### src/rtl/sva_thread_scheduler.sv
// Thread scheduler for the SVA checker: walks every live assertion thread once per sample
// epoch through a shared evaluator (req/ack), then spawns one fresh thread.
module sva_thread_scheduler #(
  parameter int                 MAX_THREADS = 4,
  parameter int                 STATE_W     = 4,
  parameter logic [STATE_W-1:0] START_STATE = '0,
  parameter int                 EPOCH_W     = 8,
  parameter int                 CNT_W       = 16,
  localparam int                SLOT_W      = $clog2(MAX_THREADS)
) (
  input  logic               gclk,
  input  logic               grst,
  input  logic               sample_vld,
  output logic               busy,
  output logic               ev_req,
  output logic [SLOT_W-1:0]  ev_slot,
  output logic [STATE_W-1:0] ev_state,
  output logic [EPOCH_W-1:0] ev_start,
  input  logic               ev_ack,
  input  logic [STATE_W-1:0] ev_next_state,
  input  logic               ev_next_active,
  input  logic [1:0]         ev_result,
  output logic               succ,
  output logic               fail,
  output logic               lazy,
  output logic               done,
  output logic               overrun,
  output logic               spawn_drop,
  output logic [SLOT_W:0]    active_cnt,
  output logic [CNT_W-1:0]   succ_cnt,
  output logic [CNT_W-1:0]   fail_cnt
);

  typedef enum logic [2:0] {IDLE, SCAN, ISSUE, SPAWN, DONE} state_t;

  state_t                   state_q, state_d;
  logic [MAX_THREADS-1:0]   valid_q, valid_d, snap_q;
  logic [STATE_W-1:0]       slot_state_q [MAX_THREADS];
  logic [EPOCH_W-1:0]       slot_start_q [MAX_THREADS];
  logic [SLOT_W:0]          cur_q;
  logic [SLOT_W-1:0]        iss_q;
  logic [EPOCH_W-1:0]       epoch_q;
  logic                     scan_found, free_found, ack_take;
  logic [SLOT_W-1:0]        scan_idx, free_idx, wr_idx;

  function automatic logic [SLOT_W:0] popcnt(input logic [MAX_THREADS-1:0] m);
    logic [SLOT_W:0] c;
    c = '0;
    for (int i = 0; i < MAX_THREADS; i++) c = c + (SLOT_W+1)'(m[i]);
    return c;
  endfunction

  // Walk follows the epoch snapshot; spawn uses the live mask so freed slots are reused.
  always_comb begin
    scan_found = 1'b0;
    scan_idx   = '0;
    free_found = 1'b0;
    free_idx   = '0;
    for (int i = MAX_THREADS-1; i >= 0; i--) begin
      if (snap_q[i] && ((SLOT_W+1)'(i) >= cur_q)) begin
        scan_found = 1'b1;
        scan_idx   = SLOT_W'(i);
      end
      if (!valid_q[i]) begin
        free_found = 1'b1;
        free_idx   = SLOT_W'(i);
      end
    end
  end

  always_comb begin
    state_d  = state_q;
    ev_req   = 1'b0;
    ev_slot  = '0;
    ev_state = '0;
    ev_start = '0;
    case (state_q)
      IDLE:  if (sample_vld) state_d = SCAN;
      SCAN:  state_d = scan_found ? ISSUE : SPAWN;
      ISSUE: begin
        ev_req   = 1'b1;
        ev_slot  = iss_q;
        ev_state = slot_state_q[iss_q];
        ev_start = slot_start_q[iss_q];
        if (ev_ack) state_d = SCAN;
      end
      SPAWN: begin
        if (!free_found) begin
          state_d = DONE;
        end else begin
          ev_req   = 1'b1;
          ev_slot  = free_idx;
          ev_state = START_STATE;
          ev_start = epoch_q;
          if (ev_ack) state_d = DONE;
        end
      end
      DONE:    state_d = IDLE;
      default: state_d = IDLE;
    endcase
  end

  assign ack_take = ev_req && ev_ack;
  assign wr_idx   = (state_q == ISSUE) ? iss_q : free_idx;
  assign busy     = (state_q != IDLE);
  assign done     = (state_q == DONE);

  always_comb begin
    valid_d = valid_q;
    if (ack_take) valid_d[wr_idx] = ev_next_active;
  end

  always_ff @(posedge gclk or posedge grst) begin
    if (grst) begin
      state_q    <= IDLE;
      valid_q    <= '0;
      snap_q     <= '0;
      cur_q      <= '0;
      iss_q      <= '0;
      epoch_q    <= '0;
      succ       <= 1'b0;
      fail       <= 1'b0;
      lazy       <= 1'b0;
      overrun    <= 1'b0;
      spawn_drop <= 1'b0;
      active_cnt <= '0;
      succ_cnt   <= '0;
      fail_cnt   <= '0;
      for (int i = 0; i < MAX_THREADS; i++) begin
        slot_state_q[i] <= '0;
        slot_start_q[i] <= '0;
      end
    end else begin
      state_q    <= state_d;
      valid_q    <= valid_d;
      active_cnt <= popcnt(valid_d);
      overrun    <= sample_vld && (state_q != IDLE);
      spawn_drop <= (state_q == SPAWN) && !free_found;
      succ       <= ack_take && (ev_result == 2'b01);
      fail       <= ack_take && (ev_result == 2'b10);
      lazy       <= ack_take && (ev_result == 2'b11);
      if (state_q == IDLE && sample_vld) begin
        snap_q  <= valid_q;
        cur_q   <= '0;
        epoch_q <= epoch_q + 1'b1;
      end
      if (state_q == SCAN) iss_q <= scan_idx;
      if (state_q == ISSUE && ev_ack) cur_q <= {1'b0, iss_q} + (SLOT_W+1)'(1);
      if (ack_take) begin
        slot_state_q[wr_idx] <= ev_next_state;
        if (state_q == SPAWN) slot_start_q[wr_idx] <= epoch_q;
        if (ev_result == 2'b01 && succ_cnt != '1) succ_cnt <= succ_cnt + 1'b1;
        if (ev_result == 2'b10 && fail_cnt != '1) fail_cnt <= fail_cnt + 1'b1;
      end
    end
  end

endmodule

### config.mk
export PLATFORM = asap7
export DESIGN_NAME = sva_thread_scheduler
export DESIGN_NICKNAME = d
export VERILOG_FILES = /design/src/rtl/sva_thread_scheduler.sv
export SDC_FILE = /design/constraint.sdc
export NUM_CORES = 1
export LEC_CHECK = 0
export ABC_CLOCK_PERIOD_IN_PS = 400
export BUFFER_PORTS_ARGS = -buffer_cell BUFx2_ASAP7_75t_R
export CAP_MARGIN = 0
export CORE_UTILIZATION = 54
export CORNER = TC
export CTS_CLUSTER_DIAMETER = 20
export DETAILED_ROUTE_END_ITERATION = 16
export PLACE_DENSITY = 0.84
export SETUP_SLACK_MARGIN = 2.0
export SLEW_MARGIN = 20
export SYNTH_ARGS = -nofsm -noshare
export SYNTH_HDL_FRONTEND = slang
export SYNTH_SLANG_ARGS = --single-unit
### constraint.sdc
# times in ps, capacitances in fF
create_clock -name gclk -period 400 [get_ports gclk]
set_input_delay 0 -clock gclk [delete_from_list [all_inputs] [get_ports gclk]]
set_output_delay 0 -clock gclk [all_outputs]
set_load 3 [all_outputs]
== Word-level counts from Yosys, hierarchy flattened ==
Index checks and enable logic that the tools add are counted.
Storage, ports and cells
  input bits: 11
  word-level logic and storage cells: 124
  output and inout port bits: 57
  register bits: 112
Cells by class
  reductions and logical operators: 24
  bitwise logic cells: 2
  equal/unequal tests: 12
  magnitude comparators: 9
  add/sub/neg operators: 7
  muxes and demuxes: 48
Operators with widths (count)
  $add 16x1->16 const B: 2
  $bwmux 32: 1
  $mux 8: 4
  $ne 16x16->1 const B: 2
  $mux 2: 10
  $mux 4: 5
  $mux 3: 6
  $bmux 8 s2: 1
  $bwmux 16: 1
  $demux 8 s2: 1
  $logic_and 1x1->1: 16
  $pmux 8 s2: 1
  $pmux 3 s4: 1
  $mux 1: 11
  $add 8x1->8 const B: 1
  $bmux 4 s2: 1
  $demux 4 s2: 1
  $eq 3x2->1 const B: 2
  $ge 1x3->1 const A: 2
  $ge 2x3->1 const A: 2
  $ge 3x3->1 const B: 2
  $not 2->3: 2
  $reduce_and 2->1: 3
  $bwmux 4: 1
  21 further kinds: 23

== Logic depth before layout (Yosys ltp) ==
Gate-level depths: netlist of the first run.
  word-level depth: 14
  gate-level depth with buffers: 12
  depth with buffers taken out: 10

== Least setup slack after synthesis of the first run ==
OpenSTA, ideal clock, no wires.
  kind: register to register
  from: register valid_q[0]
  to: register active_cnt[1]
  library setup time: 18.9 ps
  period minus slack after synthesis: 444.9 ps
  arrival: 426.0 ps
  required time: 381.1 ps
  buffers on the path: 1
  cell stages (with the launch flop): 12
  slack: -44.9 ps
  path through: DFFASRHQNx1 -> OR2x2 -> OR5x1 -> AO21x1 -> OR2x2 -> BUFx2 -> NAND2x1 -> OA21x2 -> FAx1 -> INVx1 -> OA211x2 -> XNOR2x2
On the way
  elaborated cells on any way between the ends: 16
  those cells by class: 3 x add/sub; 2 x order compare; 9 x mux; 2 x reduce/logical
RTL lines
  start: declaration: line 37  | logic [MAX_THREADS-1:0] valid_q, valid_d, snap_q;
  start signal: assignment: line 135  | valid_q <= valid_d;
  $mux 2: line 64  | if (!valid_q[i]) begin
  $mux 2: line 104  | assign wr_idx = (state_q == ISSUE) ? iss_q : free_idx;
  $lt 2x3->1 (not written as such) or $ge 2x1->1 (tied branches): line 110  | if (ack_take) valid_d[wr_idx] = ev_next_active;
  $logic_and 1x1->1 (not written as such): line 110
  $mux 1 (not written as such): line 110
  $demux 1 s2: line 110
  $bwmux 4: line 110
  $mux 4 *: line 110
  via valid_d[3]: line 37
  $add 3x1->3 *: line 49  | for (int i = 0; i < MAX_THREADS; i++) c = c + (SLOT_W+1)'(m[i]);
  end signal: assignment: line 136  | active_cnt <= popcnt(valid_d);
  end: declaration: line 29  | output logic [SLOT_W:0] active_cnt,
The timed path passes the listed nets; every way through them passes the cells marked *.
A chain may end at the register's enable or synchronous reset.

== Final worst setup path of the first run ==
  from: register state_q[2]
  to: register active_cnt[1]
On the way
  elaborated cells on any way between the ends: 15
  those cells by class: 3 x add/sub; 2 x order compare; 2 x eq/ne; 6 x mux; 2 x reduce/logical
RTL lines
  start: declaration: line 36  | state_t state_q, state_d;
  start signal: assignment: line 134  | state_q <= state_d;
  $eq 3x2->1: line 77, 104
  $mux 2: line 104
  $lt 2x3->1 (not written as such) or $ge 2x1->1 (tied branches): line 110
  $logic_and 1x1->1 (not written as such): line 110
  $mux 1 (not written as such): line 110
  $demux 1 s2: line 110
  $bwmux 4: line 110
  $mux 4 *: line 110
  via valid_d[3]: line 37
  $add 3x1->3 *: line 49
Marked as above.

==> results by stage, run 1 <==
Power and ir drop:
- VDD sags by at most about 0.0036 V.
- In this run the static leakage power is between 70 and 80 nW.
- After layout, the design draws a total of 0.00144 W.
- Dividing total power by cell area gives a power density of roughly 14000 nW/um2.

Routing:
- The remaining number of nets flagged by the antenna check after routing is 0.
- The overall via count from detail_route is 6019.
- For this run, design rule violations remaining after detail routing come to 0.
- The detailed router put a total of around 540 um of wire on M2.
- The violation count after the first detailed-route iteration is 180.
- The first TritonRoute pass finished after 4 iterations.
- The total routed wirelength is roughly 1600 um.
- Summed over all nets, wire length on M3 after detailed routing comes to between 800 and 900 um.
- The routed design uses between 150 and 200 um of M4 wire.
- Dividing the detail-routed wire length by the instance count gives between 1.5 and 2 um.
- Dividing the detail-routed via count by the number of cells gives between 6 and 7.

STA:
- The slew of the pin with the lowest slew margin is 201 ps.
- The routed design could run at a clock period as short as 402 ps.
- Summed over all failing endpoints, the final setup total negative slack is -2.41 ps.
- Setup repair after global routing could not meet its margin everywhere.
- Setup violations remaining at the end of the flow were counted as 1.
- On the final layout, the worst hold slack is roughly 5.9 ps.
- The count of final max-slew check failures is 0.
- The final hold violation count is 0.
- The achievable frequency is around 2.5 GHz.
- The fraction of the cycle the final worst path needs is 1.01.
- The worst setup slack after layout is -2.41 ps.
- The worst pin sits at a relative slew slack of 0.372.
- For the final database, setup skew stands at between 4 and 5 ps.

Floorplan:
- In this run the vertical extent of the chip is between 10 and 15 um.
- The floorplan step defined a core boundary enclosing around 150 um2.
- The standard-cell row count is 45.
- The initial utilization of the core area, before any placement, comes to 0.559.
- The width of the chip is between 10 and 15 um.
- The area of the die is ~210 um2.
- The top-level I/O count is between 60 and 70.

Global routing:
- The first-pass GRT wire length is around 2700 um.
- The via count of the first global-routing pass is around 5700.
- The maximum number of pins on one net before global-route repair is 64.
- For this run the aggregate overflow at the end of global routing stands at 0.
- The overall routing resource usage is 0.0974.

Logic synthesis:
- In this run the cell area of the synthesized design comes to 84.4 um2.
- After synthesis the netlist holds a flip-flop and latch count of roughly 110.
- The number of distinct library cells after synthesis is 32.
- The share of synthesized area in the top cell type comes to 0.503.
- Ranked by total cell area, the synthesized netlist is headed by DFFASRHQNx1 (50%), NAND2x1 (8.4%), OA21x2 (7.6%).
- The average footprint of a synthesized cell is 0.147 um2.
- The library cell with the largest summed area after synthesis is DFFASRHQNx1.
- The sequential element share of the synthesized area is 0.503.
- The instance count of the mapped netlist is 574.
- For this run, the number of Yosys warnings is 1.

Cells and area:
- The diode insertion count for antenna repair is 0.
- Once layout is complete, the utilization of the core stands at 0.670.
- Leaving out fill and tap cells, the most frequent cells in the layout are DFFASRHQNx1 (112), TIEHIx1 (112), BUFx2 (108).
- At the end of the flow, the number of nets in the layout was 809.
- From synthesis to final layout, the design area changed by 19.8%.
- The post-route standard cell area excluding fillers is 101 um2.
- The layout cell share with drive strength beyond 1 is 0.371.

Placed design:
- The number of port buffers is between 60 and 70.
- The post-place instance area is 96.0 um2.
- The wire-length estimate of the detail-placed layout is about 1100 um.
- Routability-driven placement finished with a final weighted congestion of approximately 0.56.

Clocking:
- The TritonCTS clock tree is done.
- Clock tree synthesis found a total of approximately 110 sinks.
- The clock root buffer master is BUFx4.
- The CTS clock-pin slew for the worst setup and hold paths is 30 ps.
- The H-tree was split into 3 levels.
- The clock reaches the later pin of the worst-skew pair after around 70 ps.
- The buffer depth of the longest clock path is 2.
- Counting the buffers created by CTS gives 9.

Critical path:
- The critical path is of the reg2reg type.
- The critical path launch point type is a flip-flop.
- The critical-path maximum fanout is 6.
- The endpoint arrival time on the critical path is about 450 ps.
- STA classifies the critical path endpoint as a flip-flop.
- The required arrival time at the worst endpoint is between 400 and 500 ps.

Run:
- The number of maximum-capacitance constraint violations is 0.

Run status:
- The final reports fail on negative setup slack.
- The flow ran to the end, but the final reports show violations.

Worst hold path:
- The class of the worst hold path is in2reg.
==> worst max-delay path, stage by stage (launching register included) <==
cell	delay [ps]
DFFASRHQNx1	80
INVx1	25
OR5x1	50
AO21x1	28
OR2x2	29
NAND2x1	12
OA21x2	27
FAx1	51
INVx1	14
OA211x2	39
XNOR2x2	30
==> cell type report <==
class	count	area (um2)
repair buffers	129	9.80
multi-input cells	347	35.9
clock buffers	13	1.44
inverters	86	3.82
fillers	768	49.8
well taps	90	2.62
tie cells	112	4.90
flip-flops and latches	112	42.5
clock inverters	2	0.160
==> state kept, by name, indices dropped and copies added, names as in the netlist, 4 cells and up <==
| signal | count |
|---|---|
| snap_q | 4 |
| valid_q | 4 |
| slot_state_q | 16 |
| epoch_q | 8 |
| slot_start_q | 32 |
| succ_cnt | 16 |
| fail_cnt | 16 |
==> metal layers <==
| metal | share of wire | up-vias | global-route usage |
|---|---|---|---|
| M1 | - | 2204 | - |
| M2 | 0.33 | 3334 | 0.218 |
| M3 | 0.52 | 418 | 0.202 |
| M4 | 0.11 | 63 | 0.0240 |
| M5 | 0.033 | 0 | 0.0326 |
| M6 | 0 | 0 | 0 |
| M7 | 0 | - | 0 |
==> what timing repair did <==
item | CTS | global route
resized for setup | 0 | 1
hold buffers | 38 | 1
setup endpoints to repair | 1 | 11
pin swaps | 3 | 1
setup buffers | 6 | 2
gates cloned | 0 | 0
hold endpoints to repair | 102 | 6
==> stage by stage <==
step	setup slack, ps	cells
4_1_cts	4.49	889
3_5_place_dp	1.11	830
6_report	-2.41	891
5_1_grt	-12.5	891
2_1_floorplan	-26.6	685
3_3_place_gp	8.66	830
==> power breakdown <==
group	switching, W	internal [W]
registers	0.0000841	0.000455
logic	0.000355	0.000371
clock network	0.000103	0.0000668
total	0.000543	0.000893
==> logic make-up after synthesis <==
family | share of synthesized area
simple gates | 0.203
compound gates | 0.167
fa+ha+maj | 0.00242
xor+xnor | 0.0541
flops | 0.503
other cells | 0.000518
buf+inv | 0.0707
==> synth_stat cells, drive strengths merged <==
master / number
DFFASRHQN: 112
INV: 86
NAND2: 83
OA21: 63
BUF: 28
XNOR2: 27
AND2: 24
OR3: 22
OA211: 19
AO21: 17
OR4: 15
OR2: 14
AO32: 13
OAI21: 11
NOR2: 10
AND3: 7
OR5: 7
AND4: 4
AOI21: 4
OAI22: 2
AOI22: 1
FA: 1
NOR3: 1
OA31: 1
TIEHI: 1
XOR2: 1
==> worst paths after layout <==
path	start	to	slack (ps)	depth (start not counted)
max in group asynchronous	grst	snap_q[2]	253	6
min reg2reg	snap_q[0]	snap_q[0]	58	1
min	ev_next_state[1]	slot_state_q[9]	6	5
min in group asynchronous	grst	fail_cnt[0]	16	5
max reg2reg	state_q[2]	active_cnt[1]	-2	10
max	state_q[2]	active_cnt[1]	-2	10
Note: power is estimated with default switching activity, not from simulation.
==> run 2: changes to the inputs <==
--- a/config.mk
+++ b/config.mk
@@ -8,6 +8,7 @@
 export ABC_CLOCK_PERIOD_IN_PS = 400
 export BUFFER_PORTS_ARGS = -buffer_cell BUFx2_ASAP7_75t_R
 export CAP_MARGIN = 0
+export CORE_MARGIN = 1.2
 export CORE_UTILIZATION = 54
 export CORNER = TC
 export CTS_CLUSTER_DIAMETER = 20
==> results by stage, run 2 (synthesized netlist as in run 1, its figures left out) <==
Run status:
- Run status: finished clean (was finished with violations).

Critical path:
- The required arrival time at the worst endpoint was 451 ps (was 452 ps).
- The endpoint arrival time on the critical path came to 449 ps (was 454 ps).
- The worst setup path category was reg2reg (unchanged).
- Cell Chain, Critical Path: INVx1 > OR5x1 > AO21x1 > OR2x2 > NAND2x1 > OA21x2 > FAx1 > INVx1 > OA211x2 > XNOR2x2 (unchanged).
- The category of the worst setup path capture point is a flip-flop (unchanged).
- The delay contributed by the slowest stage of the critical path came to 80 ps (about the same).
- The critical-path maximum fanout is 6 (unchanged).
- The critical path launch point type is a flip-flop (unchanged).
- The standard cell with the maximum stage delay on the critical path is DFFASRHQNx1 (unchanged).
- The cell repeated most along the worst path is INVx1 (unchanged).

Run:
- The number of maximum-capacitance constraint violations is 0 (unchanged).

Floorplan:
- The width of the chip came to 14.9 um (was 14.5 um).
- The top-level I/O count was 68 (unchanged).
- The standard-cell row count is 45 (unchanged).
- The starting density of the core came to 0.559 (unchanged).
- The area of the die is 222 um2 (was 210 um2).
- The height of the chip is 14.9 um (was 14.5 um).
- The core box area is 151 um2 (unchanged).

STA:
- The fraction of the cycle the final worst path needs was 0.995 (was 1.01).
- Setup repair after global routing missed its margin: true (unchanged).
- The summed negative setup slack over all endpoints is 0 ps (was -2.41 ps).
- The slew of the pin with the lowest slew margin was 207 ps (was 201 ps).
- The minimum clock period after layout is 398 ps (was 402 ps).
- The final hold violation count was 0 (unchanged).
- The achievable frequency is 2.51 GHz (was 2.49 GHz).
- The headroom to the max-slew limit was 0.354 (was 0.372).
- The worst clock skew is 4.82 ps (about the same).
- The number of setup violations in the final report is 0 (was 1).
- The count of final max-slew check failures is 0 (unchanged).

Cells and area:
- The diode insertion count for antenna repair is 0 (unchanged).
- The final-stage net count is 808 (was 809).
- The layout cell share with drive strength beyond 1 was 0.371 (unchanged).
- Commonest cells after routing, fill and taps aside: DFFASRHQNx1 (112), TIEHIx1 (112), BUFx2 (108) (unchanged).
- The largest register by flop count is slot_start_q (unchanged).
- The flip-flop count of the largest register, all copies and words added is 32 (unchanged).
- The synthesis-to-layout area growth was 20.1% (was 19.8%).

Routing:
- The detailed-route DRC error count is 0 (unchanged).
- The average routed wire per standard cell is 1.84 um (was 1.85 um).
- The remaining number of nets flagged by the antenna check after routing is 0 (unchanged).
- The overall via count from detail_route is 6006 (was 6019).
- The detailed-router iteration count before antenna repair came to 4 (unchanged).
- The total routed wirelength was 1640 um (was 1650 um).
- The violation count after the first detailed-route iteration is 157 (was 180).
- The post-detailed-route via-to-cell ratio came to 6.74 (was 6.76).

Clocking:
- The number of clock sinks seen by CTS is 112 (unchanged).
- The clock root buffer master is BUFx4 (unchanged).
- The total number of H-tree levels is 3 (unchanged).
- The TritonCTS clock tree is done (unchanged).
- The CTS clock-pin slew for the worst setup and hold paths is 30 ps (about the same).
- The number of buffers added by the clock tree synthesis step was 9 (unchanged).
- The buffer depth of the longest clock path is 2 (unchanged).
- The clock latency on the worst-skew pair is 68 ps (about the same).

Power and ir drop:
- The power consumption is 0.00146 W (was 0.00144 W).
- The net switching power is 0.000546 W (was 0.000543 W).
- The worst supply voltage drop on vdd is 0.00371 V (was 0.00364 V).
- The share of power burned in the clock network is 0.129 (was 0.118).
- The sequential share of power is 0.372 (was 0.375).
- The net switching fraction of the power is 0.375 (was 0.378).
- The internal cell power is 0.000910 W (was 0.000893 W).
- The areal power density over the cells is 14400 nW/um2 (was 14200 nW/um2).
- The proportion of power drawn by combinational gates is 0.499 (was 0.506).
- The leakage dissipation is 73.5 nW (was 73.4 nW).

Global routing:
- The overall routing resource usage was 0.0918 (was 0.0974).
- The first-pass GRT wire length is 2720 um (was 2680 um).
- The maximum number of pins on one net before global-route repair was 92 (was 64).
- The leftover overflow at the end of global routing is 0 (unchanged).
- The via count of the first global-routing pass came to 5593 (was 5689).

Placed design:
- The HPWL after detailed placement was 1140 um (about the same).
- The number of port buffers was 67 (unchanged).
- The routability congestion estimate is 0.555 (was 0.562).

Worst hold path:
- The class of the worst hold path was in2reg (unchanged).
-- run 2: cell count changes in the layout (fill, tap and decap cells not counted), sizes merged --
cell,previous run,this run
BUF,142,141
INV,88,89
-- run 2: layer usage --
layer  up-vias  GRT usage  routed length [um]
M1        2201          -                   -
M2        3314      0.210                 565
M3         426      0.189                 854
M4          65     0.0202                 171
M5           0     0.0282                  48
M6           0          0                   0
M7           -          0                   0
-- run 2: layout make-up --
| type | count | area (um2) |
|---|---|---|
| timing repair buffer | 128 | 9.68 |
| clock inverter | 3 | 0.248 |
| tie | 112 | 4.90 |
| fill | 720 | 49.6 |
| multi-input combinational | 347 | 35.9 |
| inverter | 86 | 3.82 |
| clock buffer | 13 | 1.68 |
| tap | 90 | 2.62 |
| sequential | 112 | 42.5 |
-- run 2: repair_timing --
item                                    CTS  global route
endpoints found under the setup margin    0             9
setup buffers                             0             1
resized for setup                         0             1
hold buffers                             41             0
hold endpoints to repair                 63             0
-- run 2: power by group through the flow --
stage	clock, W	combinational (W)	sequential (W)
6_report	0.000188	0.000726	0.000541
4_1_cts	0.000191	0.000718	0.000541
5_1_grt	0.000200	0.000757	0.000547
2_1_floorplan	0	0.000579	0.000541
3_5_place_dp	0	0.000699	0.000550
3_3_place_gp	0	0.000689	0.000547
-- run 2: final timing paths --
path                       depth (start not counted)              from         endpoint  slack [ps]
setup / recovery                                  10        state_q[2]    active_cnt[1]           2
hold / removal                                     5  ev_next_state[3]  slot_state_q[3]           6
setup reg to reg                                  10        state_q[2]    active_cnt[1]           2
hold reg to reg                                    1      fail_cnt[15]     fail_cnt[15]          58
max in group asynchronous                          6              grst       epoch_q[2]         321
min in group asynchronous                          6              grst  slot_state_q[9]          16
-- run 2: critical path, delay by kind of cell, from the launching register on --
family	cells	cell delay (ps)
buf+inv	2	33
fa+ha+maj	1	49
flops	1	80
simple gates	3	94
compound gates	3	94
xor+xnor	1	30
-- run 2: per-stage QoR --
stage	worst slack (ps)	cell area [um2]	hold slack (ps)	instances	utilization
2_1_floorplan	-26.6	89.3	2.53	685	-
3_3_place_gp	16.0	96.3	16.2	833	0.638
3_5_place_dp	11.0	96.3	17.5	833	0.638
4_1_cts	3.08	101	3.96	890	0.671
5_1_grt	-7.74	101	3.07	891	0.671
6_report	1.89	101	6.46	891	0.671
==> run 3: changes to the inputs <==
--- a/config.mk
+++ b/config.mk
@@ -5,7 +5,7 @@
 export SDC_FILE = /design/constraint.sdc
 export NUM_CORES = 1
 export LEC_CHECK = 0
-export ABC_CLOCK_PERIOD_IN_PS = 400
+export ABC_CLOCK_PERIOD_IN_PS = 345
 export BUFFER_PORTS_ARGS = -buffer_cell BUFx2_ASAP7_75t_R
 export CAP_MARGIN = 0
 export CORE_MARGIN = 1.2
@@ -13,6 +13,7 @@
 export CORNER = TC
 export CTS_CLUSTER_DIAMETER = 20
 export DETAILED_ROUTE_END_ITERATION = 16
+export GPL_TIMING_DRIVEN = 0
 export PLACE_DENSITY = 0.84
 export SETUP_SLACK_MARGIN = 2.0
 export SLEW_MARGIN = 20
==> constraint.sdc (replaced) <==
# times in ps, capacitances in fF
create_clock -name gclk -period 345 [get_ports gclk]
set_input_delay 0 -clock gclk [delete_from_list [all_inputs] [get_ports gclk]]
set_output_delay 0 -clock gclk [all_outputs]
set_load 3 [all_outputs]
==> results by stage, run 3 (synthesized netlist as in run 1, its figures left out) <==
STA:
- The tightest hold margin is 4.21 ps (was 6.46 ps).
- The worst clock skew is 6.05 ps (was 4.82 ps).
- The achievable frequency came to 2.50 GHz (was 2.51 GHz).
- The fraction of the cycle the final worst path needs was 1.16 (was 0.995).
- The count of final max-slew check failures was 0 (unchanged).
- The headroom to the max-slew limit is 0.595 (was 0.354).
- The number of setup violations in the final report is 5 (was 0).
- The final hold violation count is 0 (unchanged).
- The worst setup slack after layout is -54.2 ps (was 1.89 ps).
- The minimum clock period after layout is 399 ps (was 398 ps).
- The slew of the pin with the lowest slew margin is 130 ps (was 207 ps).
- The summed negative setup slack over all endpoints was -131 ps (was 0 ps).
- Setup repair after global routing missed its margin: true (unchanged).

Floorplan:
- The standard-cell row count was 45 (unchanged).
- The area of the die is 222 um2 (unchanged).
- The core box area came to 151 um2 (unchanged).
- The width of the chip came to 14.9 um (unchanged).
- The top-level I/O count is 68 (unchanged).
- The height of the chip is 14.9 um (unchanged).
- The starting density of the core is 0.559 (unchanged).

Clocking:
- The buffer depth of the longest clock path is 2 (unchanged).
- The number of clock sinks seen by CTS is 112 (unchanged).
- The number of buffers added by the clock tree synthesis step was 9 (unchanged).
- The CTS clock-pin slew for the worst setup and hold paths is 31 ps (was 30 ps).
- The TritonCTS clock tree is done (unchanged).
- The clock latency on the worst-skew pair came to 69 ps (was 68 ps).
- The total number of H-tree levels is 3 (unchanged).
- The clock root buffer master is BUFx4 (unchanged).

Global routing:
- The leftover overflow at the end of global routing is 0 (unchanged).
- The maximum number of pins on one net before global-route repair was 48 (was 92).
- The overall routing resource usage is 0.0948 (was 0.0918).
- The first-pass GRT wire length is 2790 um (was 2720 um).
- The via count of the first global-routing pass was 5810 (was 5593).

Power and ir drop:
- The worst supply voltage drop on vdd is 0.00486 V (was 0.00371 V).
- The leakage dissipation is 82.8 nW (was 73.5 nW).
- The areal power density over the cells came to 16500 nW/um2 (was 14400 nW/um2).
- The power consumption is 0.00176 W (was 0.00146 W).

Routing:
- The post-detailed-route via-to-cell ratio was 6.66 (was 6.74).
- The M3 routed wirelength is 930 um (was 854 um).
- The uppermost layer routed is M5 (unchanged).
- The detailed-router iteration count before antenna repair is 4 (unchanged).
- The total routed wirelength was 1730 um (was 1640 um).
- The overall via count from detail_route was 6231 (was 6006).
- The detailed-route DRC error count is 0 (unchanged).
- The violation count after the first detailed-route iteration is 130 (was 157).
- The remaining number of nets flagged by the antenna check after routing is 0 (unchanged).
- The average routed wire per standard cell is 1.84 um (about the same).
- The wire length on M4 came to 202 um (was 171 um).
- The sum of routed wire segments on M2 came to 547 um (was 565 um).

Placed design:
- The number of port buffers was 66 (was 67).
- The routability congestion estimate was 0.564 (was 0.555).
- The HPWL after detailed placement is 1190 um (was 1140 um).
- The number of placed cells counting well taps came to 843 (was 833).
- The post-placement setup slack is -106 ps (was 11.0 ps).

Run status:
- Run status: finished with violations (was finished clean).
- The final reports fail on negative setup slack.

Critical path:
- The standard cell with the maximum stage delay on the critical path is DFFASRHQNx1 (unchanged).
- The number of buffer and inverter stages on the critical path is 2 (unchanged).
- The cell repeated most along the worst path is NAND2x2 (was INVx1).
- The category of the worst setup path capture point is a flip-flop (unchanged).
- The family with the most delay on the worst path was compound AO/OA/AOI/OAI gates (was simple AND/OR/NAND/NOR gates).
- The required arrival time at the worst endpoint is 397 ps (was 451 ps).
- The register-to-register path setup slack is -54 ps (was 2 ps).
- Cell Chain, Critical Path: BUFx3 > NAND2x2 > OR3x1 > OA31x2 > OR2x6 > NAND2x2 > OA21x2 > FAx1 > INVx1 > OA211x2 > XNOR2x2 (was INVx1 > OR5x1 > AO21x1 > OR2x2 > NAND2x1 > OA21x2 > FAx1 > INVx1 > OA211x2 > XNOR2x2).
- The worst setup path category is reg2reg (unchanged).
- The delay contributed by the slowest stage of the critical path is 64 ps (was 80 ps).
- The endpoint arrival time on the critical path is 452 ps (was 449 ps).
- The critical-path maximum fanout came to 5 (was 6).
- The critical path launch point type is a flip-flop (unchanged).

Run:
- The number of maximum-capacitance constraint violations was 0 (unchanged).

Cells and area:
- The total of fill cells in the finished design came to 705 (was 720).
- The flip-flop count of the largest register, all copies and words added is 32 (unchanged).
- The diode insertion count for antenna repair is 0 (unchanged).
- The largest register by flop count is slot_start_q (unchanged).
- The library cell used most frequently in the layout, excluding fill and tap cells, is BUFx2.
- The non-filler instance count after layout came to 936 (was 891).
- The final-stage net count is 853 (was 808).
- The synthesis-to-layout area growth is 26.5% (was 20.1%).
- The layout cell share with drive strength beyond 1 came to 0.418 (was 0.371).
- Commonest cells after routing, fill and taps aside: BUFx2 (119), DFFASRHQNx1 (112), TIEHIx1 (112) (was DFFASRHQNx1 (112), TIEHIx1 (112), BUFx2 (108)).

Worst hold path:
- The class of the worst hold path is in2reg (unchanged).
run 3: cell count changes in the layout (fill, tap and decap cells not counted), moves of 3 or more:
cell     previous run  this run
NAND2x2             2         9
NAND2x1            81        75
AND2x4              0         3
AND2x2             24        21
BUFx2             108       119
INVx3               3         0
BUFx3              19        49
BUFx6f              1         5
run 3: layer usage:
| metal | vias to the layer above | GRT usage |
|---|---|---|
| M1 | 2293 | - |
| M2 | 3429 | 0.202 |
| M3 | 443 | 0.205 |
| M4 | 66 | 0.0300 |
| M5 | 0 | 0.0225 |
| M6 | 0 | 0 |
| M7 | - | 0 |
run 3: what timing repair did:
action                                  4_1_cts  5_1_grt
setup buffers                                33       14
gates cloned                                  1        1
gates resized for setup                      12       15
endpoints found under the setup margin       31       49
pin swaps                                    16       19
endpoints found under the hold margin       154        0
hold buffers                                 39        0
run 3: through the flow:
stage / util / cell area (um2)
after floorplan: - / 89.3
after global placement: 0.641 / 96.8
after detailed placement: 0.646 / 97.6
after CTS: 0.698 / 105
after global routing: 0.707 / 107
final: 0.707 / 107
run 3: worst paths after layout:
check | cells after the start | end | startpoint
worst max-delay path | 11 | active_cnt[1] | state_q[2]
worst min-delay path | 5 | slot_state_q[15] | ev_next_state[3]
worst max register to register | 11 | active_cnt[1] | state_q[2]
worst min register to register | 1 | snap_q[0] | snap_q[0]
max in group asynchronous | 6 | succ_cnt[14] | grst
min in group asynchronous | 6 | fail_cnt[7] | grst
run 3: where the power goes:
group          switching [W]  internal (W)
combinational       0.000453      0.000501
sequential         0.0000874      0.000527
clock               0.000123     0.0000709
total               0.000663       0.00110
run 3: layout make-up:
class / count / area, um2 / area share
buffer: 19 / 1.62 / 0.0152
clock buffer: 13 / 1.31 / 0.0123
clock inverter: 3 / 0.510 / 0.00478
inverter: 86 / 3.83 / 0.0359
multi-input combinational: 348 / 36.8 / 0.345
sequential: 112 / 42.5 / 0.398
tap: 90 / 2.62 / 0.0246
tie: 112 / 4.90 / 0.0459
timing repair buffer: 153 / 12.6 / 0.118
run 3: worst min-delay path: cells and delay by family:
kind / cells / cell delay (ps)
AO/OA/AOI/OAI: 1 / 24
buffers and inverters: 4 / 69
